### config.mk
export PLATFORM = ihp-sg13g2
export DESIGN_NAME = router_pkt_ctrl
export DESIGN_NICKNAME = d
export VERILOG_FILES = /design/src/rtl/router_pkg.sv /design/src/rtl/router_pkt_ctrl.sv
export SDC_FILE = /design/constraint.sdc
export NUM_CORES = 1
export LEC_CHECK = 0
export BUFFER_PORTS_ARGS = -buffer_cell sg13g2_buf_2
export CAP_MARGIN = 30
export CORE_AREA = 20 20 83 86
export CTS_CLUSTER_SIZE = 5
export DETAILED_ROUTE_END_ITERATION = 10
export DIE_AREA = 0 0 103 106
export MAX_ROUTING_LAYER = Metal4
export RECOVER_POWER = 100
export SLEW_MARGIN = 5
export SYNTH_ARGS = -nofsm -noshare
export SYNTH_HDL_FRONTEND = slang
export SYNTH_SLANG_ARGS = --single-unit
### constraint.sdc
create_clock -name clock -period 2.95 [get_ports clock]
set_clock_uncertainty 0.15 [all_clocks]
set_input_delay 0.1475 -clock clock [delete_from_list [all_inputs] [get_ports clock]]
set_output_delay 0.1475 -clock clock [all_outputs]
set_load 0.01 [all_outputs]
### src/rtl/router_pkg.sv
// rtl/router_pkg.sv - shared constants and state encodings for the router packet controller
package router_pkg;

    localparam int NUM_PORTS = 3;

    localparam logic [1:0] ADDR_0       = 2'b00;
    localparam logic [1:0] ADDR_1       = 2'b01;
    localparam logic [1:0] ADDR_2       = 2'b10;
    localparam logic [1:0] ADDR_ILLEGAL = 2'b11;

    typedef logic [2:0] state_t;

    localparam state_t DECODE_ADDRESS     = 3'd0;
    localparam state_t WAIT_TILL_EMPTY    = 3'd1;
    localparam state_t LOAD_FIRST_DATA    = 3'd2;
    localparam state_t LOAD_DATA          = 3'd3;
    localparam state_t FIFO_FULL_STATE    = 3'd4;
    localparam state_t LOAD_AFTER_FULL    = 3'd5;
    localparam state_t LOAD_PARITY        = 3'd6;
    localparam state_t CHECK_PARITY_ERROR = 3'd7;

    // Only addresses 0..NUM_PORTS-1 name a real FIFO.
    function automatic logic addr_legal(input logic [1:0] addr);
        return addr != ADDR_ILLEGAL;
    endfunction

endpackage

### src/rtl/router_pkt_ctrl.sv
// rtl/router_pkt_ctrl.sv - Moore FSM sequencing header, payload and parity writes into the port FIFOs
module router_pkt_ctrl
    import router_pkg::*;
(
    input  logic       clock,
    input  logic       resetn,
    input  logic       pkt_valid,
    input  logic [1:0] data_in,
    input  logic       fifo_full,
    input  logic       fifo_empty_0,
    input  logic       fifo_empty_1,
    input  logic       fifo_empty_2,
    input  logic       soft_reset_0,
    input  logic       soft_reset_1,
    input  logic       soft_reset_2,
    input  logic       parity_done,
    input  logic       low_pkt_valid,
    output logic       detect_add,
    output logic       lfd_state,
    output logic       ld_state,
    output logic       laf_state,
    output logic       full_state,
    output logic       write_enb_reg,
    output logic       rst_int_reg,
    output logic       busy
);

    state_t     state;
    state_t     state_next;
    logic [1:0] addr;
    logic       hdr_empty;
    logic       addr_empty;
    logic       addr_soft_reset;
    logic       hdr_accept;

    // A header is taken only when a packet is present and it names a real port.
    assign hdr_accept = (state == DECODE_ADDRESS) && pkt_valid && addr_legal(data_in);

    // Empty flag of the port named by the incoming header byte.
    always_comb begin
        hdr_empty = 1'b0;
        case (data_in)
            ADDR_0:  hdr_empty = fifo_empty_0;
            ADDR_1:  hdr_empty = fifo_empty_1;
            ADDR_2:  hdr_empty = fifo_empty_2;
            default: hdr_empty = 1'b0;
        endcase
    end

    // Empty flag and soft reset of the port latched for the packet in flight.
    always_comb begin
        addr_empty      = 1'b0;
        addr_soft_reset = 1'b0;
        case (addr)
            ADDR_0: begin
                addr_empty      = fifo_empty_0;
                addr_soft_reset = soft_reset_0;
            end
            ADDR_1: begin
                addr_empty      = fifo_empty_1;
                addr_soft_reset = soft_reset_1;
            end
            ADDR_2: begin
                addr_empty      = fifo_empty_2;
                addr_soft_reset = soft_reset_2;
            end
            default: begin
                addr_empty      = 1'b0;
                addr_soft_reset = 1'b0;
            end
        endcase
    end

    // Next-state logic; a soft reset of the active port aborts any packet phase.
    always_comb begin
        state_next = DECODE_ADDRESS;
        if (state != DECODE_ADDRESS && addr_soft_reset) begin
            state_next = DECODE_ADDRESS;
        end else begin
            case (state)
                DECODE_ADDRESS: begin
                    if (hdr_accept)
                        state_next = hdr_empty ? LOAD_FIRST_DATA : WAIT_TILL_EMPTY;
                    else
                        state_next = DECODE_ADDRESS;
                end
                WAIT_TILL_EMPTY:
                    state_next = addr_empty ? LOAD_FIRST_DATA : WAIT_TILL_EMPTY;
                LOAD_FIRST_DATA:
                    state_next = LOAD_DATA;
                LOAD_DATA: begin
                    if (fifo_full)
                        state_next = FIFO_FULL_STATE;
                    else if (!pkt_valid)
                        state_next = LOAD_PARITY;
                    else
                        state_next = LOAD_DATA;
                end
                FIFO_FULL_STATE:
                    state_next = fifo_full ? FIFO_FULL_STATE : LOAD_AFTER_FULL;
                LOAD_AFTER_FULL: begin
                    if (parity_done)
                        state_next = DECODE_ADDRESS;
                    else if (low_pkt_valid)
                        state_next = LOAD_PARITY;
                    else
                        state_next = LOAD_DATA;
                end
                LOAD_PARITY:
                    state_next = CHECK_PARITY_ERROR;
                CHECK_PARITY_ERROR:
                    state_next = fifo_full ? FIFO_FULL_STATE : DECODE_ADDRESS;
                default:
                    state_next = DECODE_ADDRESS;
            endcase
        end
    end

    // State register.
    always_ff @(posedge clock) begin
        if (!resetn)
            state <= DECODE_ADDRESS;
        else
            state <= state_next;
    end

    // Address register holds the destination of the packet in flight.
    always_ff @(posedge clock) begin
        if (!resetn)
            addr <= ADDR_0;
        else if (hdr_accept)
            addr <= data_in;
    end

    // Moore output decode.
    always_comb begin
        detect_add    = 1'b0;
        lfd_state     = 1'b0;
        ld_state      = 1'b0;
        laf_state     = 1'b0;
        full_state    = 1'b0;
        write_enb_reg = 1'b0;
        rst_int_reg   = 1'b0;
        busy          = 1'b0;
        case (state)
            DECODE_ADDRESS: detect_add = 1'b1;
            WAIT_TILL_EMPTY: busy = 1'b1;
            LOAD_FIRST_DATA: begin
                lfd_state = 1'b1;
                busy      = 1'b1;
            end
            LOAD_DATA: begin
                ld_state      = 1'b1;
                write_enb_reg = 1'b1;
            end
            FIFO_FULL_STATE: begin
                full_state = 1'b1;
                busy       = 1'b1;
            end
            LOAD_AFTER_FULL: begin
                laf_state     = 1'b1;
                write_enb_reg = 1'b1;
                busy          = 1'b1;
            end
            LOAD_PARITY: begin
                write_enb_reg = 1'b1;
                busy          = 1'b1;
            end
            CHECK_PARITY_ERROR: begin
                rst_int_reg = 1'b1;
                busy        = 1'b1;
            end
            default: detect_add = 1'b0;
        endcase
    end

endmodule

==> flow_summary.json, run 1 <==
{
  "status": "finished clean",
  "clock_power_share": 0.180,
  "arrival_ns": 0.98,
  "clock_latency_ns": 0.15,
  "post-cts-setup-buffers": 0,
  "post_cts_resized": 0,
  "die_w_um": 103,
  "drt_wl_total_um": 1960,
  "grt_pass1_wl_um": 3190,
  "crit_path_frequent_cell": "buf_1",
  "gp_congestion": 0.671,
  "cp.required_ns": 2.65,
  "slew_viol_final": 0,
  "power.density_nw_per_um2": 210,
  "yosys.area.top_type_share": 0.277,
  "firstDrtPassIters": 3,
  "clkTransAtPathRegs_ns": 0.04,
  "tns_ns": 0,
  "dpl-instance-area_sq_um": 1060,
  "syn_to_final_growth_pct": 20.9,
  "switchingPower_uw": 65.0,
  "drv_fanout": 0,
  "dieArea_sq_um": 10900,
  "endpoint_kind": "output pin",
  "vias": 513,
  "power_frac_comb": 0.327,
  "cts-root-buf": "buf_2",
  "start_util": 0.235,
  "n_tap_cell": 0,
  "die_h_um": 106,
  "avgSynthCellArea_sq_um": 13.4,
  "finalNetCount": 110,
  "setup_ws_ns": 1.67,
  "path_delay_family": "simple AND/OR/NAND/NOR gates",
  "p_int_uw": 160,
  "port_buffers": 21,
  "rows": 16,
  "fin_crit_sh": 0.434,
  "finalSetupViolations": 0,
  "clock-sinks": 5,
  "final_cell_area_sq_um": 1070,
  "switching_share": 0.289,
  "peakVddDrop_mv": 0.840,
  "power_frac_seq": 0.493,
  "tightestPinTransition_ns": 0.382,
  "worstSetupPathType": "reg -> out",
  "grt_max_degree": 9,
  "critPathMaxStageDelay_ns": 0.32,
  "cts_buffers": 3,
  "htreeDepth": 1,
  "postSynthCellCount": 66,
  "crit_path_cell_trace": "buf_1 -> nor3_1 -> buf_1",
  "overflow": 0,
  "synth_area_sq_um": 885,
  "max_freq_mhz": 781,
  "boundaryPins": 22,
  "ys_warn_count": 1,
  "ys_seq_area_frac": 0.277,
  "crit_slowest_cell": "nor3_1",
  "worstPathMaxFanout": 6,
  "final_cell_mix": "buf_2 (16), inv_1 (10), buf_1 (10)",
  "postRouteAntennaNets": 0,
  "drive_above_1_share": 0.200,
  "synth_top_area_cell": "dfrbpq_1",
  "rsz0062_at_grt": "no",
  "slew-limit-headroom": 0.848,
  "antenna_cells": 0,
  "pre_cts_ws_ns": 1.83,
  "layout_commonest_cell": "buf_2",
  "avgViaCountPerCell": 5.40,
  "cap_violations": 0,
  "cts_tree": "built",
  "critPathLaunchType": "flop",
  "hold_buffers": 0,
  "antenna_found_initial": 0,
  "cts_buffer_depth": 2,
  "leakage_uw": 0.172,
  "post-route-min-period_ns": 1.28,
  "drcViolationCount": 0,
  "grt_pass1_vias": 541,
  "cp_num_buf_inv": 2,
  "dpl.hpwl_um": 1680,
  "yosys-top-cells-area": "dfrbpq_1 (28%), mux2_1 (8.2%), o21ai_1 (6.1%)",
  "synth.distinct_cells": 25,
  "grt_use_total": 0.0384,
  "ys_ff_latch": 5,
  "core_sq_um": 3770,
  "drtIter0Drc": 53,
  "hold_viol_final": 0,
  "hp-class": "in -> reg",
  "routedWlPerCell_um": 20.6
}
==> per-stage QoR <==
stage	cells	utilization	power [uW]	hold WS, ns
CTS	95	0.289	230	0.0140
finish	95	0.284	225	0.0193
global placement	91	0.281	189	0.173
floorplan	70	-	165	0.0846
detailed placement	91	0.281	189	0.170
global route	95	0.284	238	0.0163
==> area by class of cell <==
class / count / area (sq um)
Fill cell: 267 / 2700
Clock buffer: 3 / 27.2
Sequential cell: 5 / 245
Inverter: 9 / 49.0
Timing Repair Buffer: 23 / 191
Multi-Input combinational cell: 49 / 517
Clock inverter: 1 / 5.44
Tie cell: 5 / 36.3
==> routing by layer <==
metal	track usage	vias up	share of wire	wire (um)
Metal1	-	282	-	-
Metal3	0.0487	2	0.51	994
Metal4	0	0	0.0010	2
Metal2	0.0625	229	0.49	962
Metal5	-	-	0	0
==> sequential cells by signal, indices dropped and copies added (netlist names) <==
name   count
state      3
addr       2
==> logic make-up after synthesis <==
logic type / share of synthesized area
mux: 0.0820
xor+xnor: 0.0164
flops: 0.277
simple gates: 0.285
other cells: 0.00820
buf+inv: 0.123
compound gates: 0.209
==> worst min-delay path, cell delays in order <==
cell and delay, ns:
buf_2 0.07, o21ai_1 0.04, a21oi_1 0.03
==> power by group through the flow <==
stage	Clock [uW]	Sequential (uW)	Combinational, uW
2_1_floorplan	0	110	55.8
3_3_place_gp	0	112	77.0
3_5_place_dp	0	112	77.0
4_1_cts	41.6	111	77.5
6_report	40.5	111	73.6
5_1_grt	44.3	112	82.3
==> synth_stat cells, drive strengths merged <==
cell and instances:
nand2 4, a21o 1, tiehi 1, o21ai 6, and2 1, a221oi 2, nand2b 1, or2 3
buf 2, dfrbpq 5, mux2 4, nor2b 3, a22oi 4, nor3 3, nand3b 2, and3 3
nand3 1, xnor2 1, nor2 5, inv 9, a21oi 5
==> path summary, 6_finish.rpt <==
check	from	end	slack (ns)	cells past startpoint
max reg2reg	state[2]$_SDFF_PP0_	state[0]$_SDFF_PP0_	1.68	5
max	state[2]$_SDFF_PP0_	detect_add	1.67	3
min reg2reg	state[2]$_SDFF_PP0_	state[2]$_SDFF_PP0_	0.21	2
min	resetn	addr[0]$_SDFFE_PN0P_	0.02	3
Note: power is estimated with default switching activity, not from simulation.
==> run 2, diff against run 1 <==
- clock period: 2.95 -> 1.06 ns (I/O delays scaled with it)
==> run 2 against run 1 <==
Against the previous run: setup slack got worse by 1.6 ns; via count increased by 6.6%; critical path depth increased by 1; design area increased by 9.3%; largest cell class unchanged; highest routed layer unchanged.
==> flow_summary.json, run 2 (synthesis gave the netlist of run 1 again) <==
{
  "status": "finished clean",
  "overflow": 0,
  "reg2reg_depth": 4,
  "dpl.hpwl_um": 1780,
  "switching_share": 0.281,
  "slew_viol_final": 0,
  "power_frac_seq": 0.472,
  "cts-root-buf": "buf_2",
  "cts_buffers": 3,
  "boundaryPins": 22,
  "clock_latency_ns": 0.14,
  "routedWlPerCell_um": 21.2,
  "final_cell_mix": "buf_2 (23), inv_1 (9), buf_1 (8)",
  "die_h_um": 106,
  "cap_violations": 0,
  "grt_max_degree": 9,
  "clock_power_share": 0.161,
  "max_freq_mhz": 992,
  "hold_viol_final": 0,
  "endpoint_kind": "flop",
  "rows": 16,
  "peakVddDrop_mv": 3.88,
  "worstPathMaxFanout": 3,
  "final_cell_area_sq_um": 1170,
  "leakage_uw": 0.165,
  "hp-start": "data_in[0]",
  "finalSetupViolations": 0,
  "arrival_ns": 0.88,
  "hold-path-endpoint": "addr[0]$_SDFFE_PN0P_",
  "cp.required_ns": 0.93,
  "antenna_cells": 0,
  "cts_tree": "built",
  "slew-limit-headroom": 0.930,
  "utilization": 0.310,
  "p_int_uw": 477,
  "port_buffers": 21,
  "tightestPinTransition_ns": 0.175,
  "regToRegSetupSlack_ns": 0.05,
  "start_util": 0.235,
  "drive_above_1_share": 0.333,
  "avgViaCountPerCell": 5.36,
  "clock-sinks": 5,
  "regMostFlops": "state",
  "top_regs": "state (3), addr (2)",
  "antenna_found_initial": 0,
  "grt_use_total": 0.0424,
  "syn_to_final_growth_pct": 32.2,
  "post-route-min-period_ns": 1.01,
  "cts_buffer_depth": 2,
  "drv_fanout": 0,
  "finalNetCount": 117,
  "fillers": 274,
  "r2r_start": "addr[0]$_SDFFE_PN0P_",
  "power_frac_comb": 0.367,
  "largest_reg_flops": 3,
  "gp_congestion": 0.674,
  "final_cells": 102,
  "hp-class": "in -> reg",
  "die_w_um": 103,
  "core_sq_um": 3770,
  "layout_commonest_cell": "buf_2",
  "dp.cells": 96,
  "dieArea_sq_um": 10900,
  "drcViolationCount": 0,
  "worstSetupPathType": "reg -> reg",
  "postRouteAntennaNets": 0,
  "clkTransAtPathRegs_ns": 0.04,
  "whs_path_depth": 3,
  "fin_crit_sh": 0.951,
  "n_tap_cell": 0,
  "vias": 547,
  "drt_wl_total_um": 2160,
  "critPathLaunchType": "flop",
  "timing.rr.end": "state[1]$_SDFF_PP0_",
  "firstDrtPassIters": 4,
  "htreeDepth": 1,
  "grt_pass1_wl_um": 3520,
  "drtIter0Drc": 44,
  "grt_pass1_vias": 564,
  "rsz0062_at_grt": "yes",
  "power.density_nw_per_um2": 567,
  "switchingPower_uw": 186,
  "dpl-instance-area_sq_um": 1100
}
## run 2: layer usage
metal | wire length (um) | track usage | share of wire | vias to the layer above
Metal5 | 0 | - | 0 | -
Metal4 | 17 | 0 | 0.0079 | 0
Metal3 | 994 | 0.0464 | 0.46 | 6
Metal2 | 1150 | 0.0791 | 0.53 | 244
Metal1 | - | - | - | 297
## run 2: through the flow
stage	setup slack (ns)	setup TNS (ns)	hold WS, ns	power (uW)
6_report	0.0518	0	0.00576	664
4_1_cts	0.00224	0	0.00483	651
3_3_place_gp	0.0168	0	0.0752	536
2_1_floorplan	0.0509	0	-0.00993	460
3_5_place_dp	0.0200	0	0.0775	538
5_1_grt	-0.00146	-0.00146	0.0195	705
## run 2: layout make-up
type | count | area [sq um] | area share
repair buffers | 30 | 270 | 0.231
multi-input cells | 49 | 528 | 0.451
tie cells | 5 | 36.3 | 0.0310
inverters | 9 | 50.8 | 0.0434
clock buffers | 3 | 27.2 | 0.0233
flip-flops and latches | 5 | 252 | 0.216
clock inverters | 1 | 5.44 | 0.00465
## run 2: power by group through the flow
stage,clock (uW),sequential [uW],combinational (uW)
final,107,313,244
after global routing,120,315,271
after CTS,110,307,234
after detailed placement,0,310,228
after global placement,0,309,227
after floorplan,0,305,155
## run 2: worst max path at each step
stage | startpoint | end
detailed placement | addr[0]$_SDFFE_PN0P_ | state[1]$_SDFF_PP0_
floorplan | state[2]$_SDFF_PP0_ | state[0]$_SDFF_PP0_
finish | addr[0]$_SDFFE_PN0P_ | state[1]$_SDFF_PP0_
CTS | state[0]$_SDFF_PP0_ | busy
global placement | addr[0]$_SDFFE_PN0P_ | state[1]$_SDFF_PP0_
global route | addr[0]$_SDFFE_PN0P_ | state[1]$_SDFF_PP0_
## run 2: critical path, cell delays in order, from the launching register on
cell and delay, ns:
dfrbpq_2 0.21, mux2_1 0.17, mux2_1 0.13, a221oi_1 0.14, a21oi_1 0.09
## run 2: what timing repair did
item	CTS	global route
gates resized for setup	1	7
endpoints found under the setup margin	1	9
hold endpoints to repair	5	0
hold buffers	1	0
setup buffers	0	1
pin swaps	0	1
==> run 3, diff against run 2 <==
- BUFFER_PORTS_ARGS: -buffer_cell sg13g2_buf_2 -> -buffer_cell sg13g2_buf_4
- SETUP_SLACK_MARGIN: unset -> 0.15
==> run 3 against run 2 <==
Against the previous run: clock power barely moved; worst hold slack improved by 0.022 ns; core utilization rose by 7.5 points; critical path depth did not move; register-to-register slack barely moved; combinational power rose by 41%; design area rose by 24%; sequential cell count did not move; cell count rose by 8.8%; setup slack improved by 0.0044 ns; critical path type unchanged.
==> flow_summary.json, run 3 (synthesis gave the netlist of run 1 again) <==
{
  "htreeDepth": 1,
  "grt_use_total": 0.0434,
  "drt_wl_total_um": 2310,
  "cts_buffers": 3,
  "tns_ns": 0,
  "peakVddDrop_mv": 6.18,
  "antenna_cells": 0,
  "boundaryPins": 22,
  "syn_to_final_growth_pct": 64.3,
  "dieArea_sq_um": 10900,
  "drtIter0Drc": 26,
  "die_w_um": 103,
  "overflow": 0,
  "tightestPinTransition_ns": 0.168,
  "max_freq_mhz": 996,
  "hp-class": "in -> reg",
  "worstSetupPathType": "reg -> reg",
  "cts_buffer_depth": 2,
  "cts-root-buf": "buf_2",
  "wl_metal3_um": 1180,
  "clock-sinks": 5,
  "crit_slowest_cell": "dfrbpq_2",
  "leakage_uw": 0.154,
  "path_delay_family": "multiplexers",
  "gp_congestion": 0.659,
  "finalSetupViolations": 0,
  "cap_violations": 0,
  "core_sq_um": 3770,
  "grt_pass1_vias": 609,
  "antenna_found_initial": 0,
  "firstDrtPassIters": 5,
  "critPathLaunchType": "flop",
  "routedWlPerCell_um": 20.8,
  "post-route-min-period_ns": 1.00,
  "grt_max_degree": 9,
  "fin_crit_sh": 0.947,
  "postRouteAntennaNets": 0,
  "largest_reg_flops": 3,
  "n_tap_cell": 0,
  "endpoint_kind": "flop",
  "final_cell_mix": "buf_4 (18), inv_1 (8), buf_1 (8)",
  "drcViolationCount": 0,
  "avgViaCountPerCell": 5.21,
  "rsz0062_at_grt": "yes",
  "power.density_nw_per_um2": 522,
  "holdWs_ns": 0.0279,
  "finalNetCount": 126,
  "fillers": 260,
  "grt_pass1_wl_um": 3690,
  "slew-limit-headroom": 0.933,
  "wl_metal4_um": 48,
  "arrival_ns": 0.87,
  "regMostFlops": "state",
  "finalPower_uw": 760,
  "vias": 578,
  "die_h_um": 106,
  "crit_path_cell_trace": "mux2_1 -> mux2_1 -> a221oi_1 -> a21oi_1",
  "clkTransAtPathRegs_ns": 0.04,
  "layout_commonest_cell": "buf_4",
  "status": "finished clean",
  "start_util": 0.235,
  "drv_fanout": 0,
  "clock_latency_ns": 0.14,
  "port_buffers": 21,
  "cp_num_buf_inv": 0,
  "hold_viol_final": 0,
  "metal2_length_um": 1090,
  "top_regs": "state (3), addr (2)",
  "cp.required_ns": 0.93,
  "slew_viol_final": 0,
  "rows": 16,
  "crit_path_frequent_cell": "mux2_1",
  "worstPathMaxFanout": 3,
  "dpl.hpwl_um": 1810,
  "cts_tree": "built",
  "drive_above_1_share": 0.387,
  "critPathMaxStageDelay_ns": 0.20
}
==> run 3: cell types whose count changed in the layout (fill, tap and decap cells not counted), moves of 2 or more <==
| cell | change |
|---|---|
| dlygate4sd3_1 | +2 |
| buf_2 | -16 |
| nand2_2 | -2 |
| nand2_1 | +2 |
| buf_8 | +6 |
| buf_4 | +17 |
==> run 3: layout make-up <==
type | instances | area (sq um) | share of cell area
timing repair buffer | 39 | 546 | 0.375
multi-input combinational | 49 | 535 | 0.368
tie | 5 | 36.3 | 0.0249
sequential | 5 | 252 | 0.173
inverter | 9 | 52.6 | 0.0362
clock buffer | 3 | 27.2 | 0.0187
clock inverter | 1 | 5.44 | 0.00374
==> run 3: path summary, 6_finish.rpt <==
check	from	to	slack, ns	depth (start not counted)
hold / removal	data_in[1]	addr[0]$_SDFFE_PN0P_	0.03	4
hold reg to reg	addr[1]$_SDFFE_PN0P_	addr[1]$_SDFFE_PN0P_	0.27	3
setup / recovery	addr[0]$_SDFFE_PN0P_	state[1]$_SDFF_PP0_	0.06	4
setup reg to reg	addr[0]$_SDFFE_PN0P_	state[1]$_SDFF_PP0_	0.06	4
==> run 3: worst min-delay path, stage by stage <==
cell	delay [ns]
buf_4	0.07
inv_1	0.04
nand3_1	0.06
a21oi_1	0.06
==> run 3: through the flow <==
step	utilization	instance area, sq um	instances	worst slack (ns)
floorplan	-	916	70	0.0642
global placement	0.320	1210	95	0.0781
detailed placement	0.320	1210	95	0.0344
CTS	0.370	1400	107	0.0628
global route	0.386	1460	111	0.0128
finish	0.386	1460	111	0.0562
==> run 3: per-layer routing <==
| layer | global-route usage | part of all wire |
|---|---|---|
| Metal4 | 0 | 0.021 |
| Metal5 | - | 0 |
| Metal2 | 0.0680 | 0.47 |
| Metal3 | 0.0569 | 0.51 |
==> run 3: what timing repair did <==
item	in CTS	in global routing
hold buffers	3	0
hold endpoints to repair	5	0
setup endpoints to repair	13	13
gates resized for setup	15	8
pin swaps	7	6
setup buffers	5	4
==> run 3: power breakdown <==
group	internal, uW	switching [uW]
clock	58.2	45.2
combinational	210	134
sequential	293	19.3
total	561	198
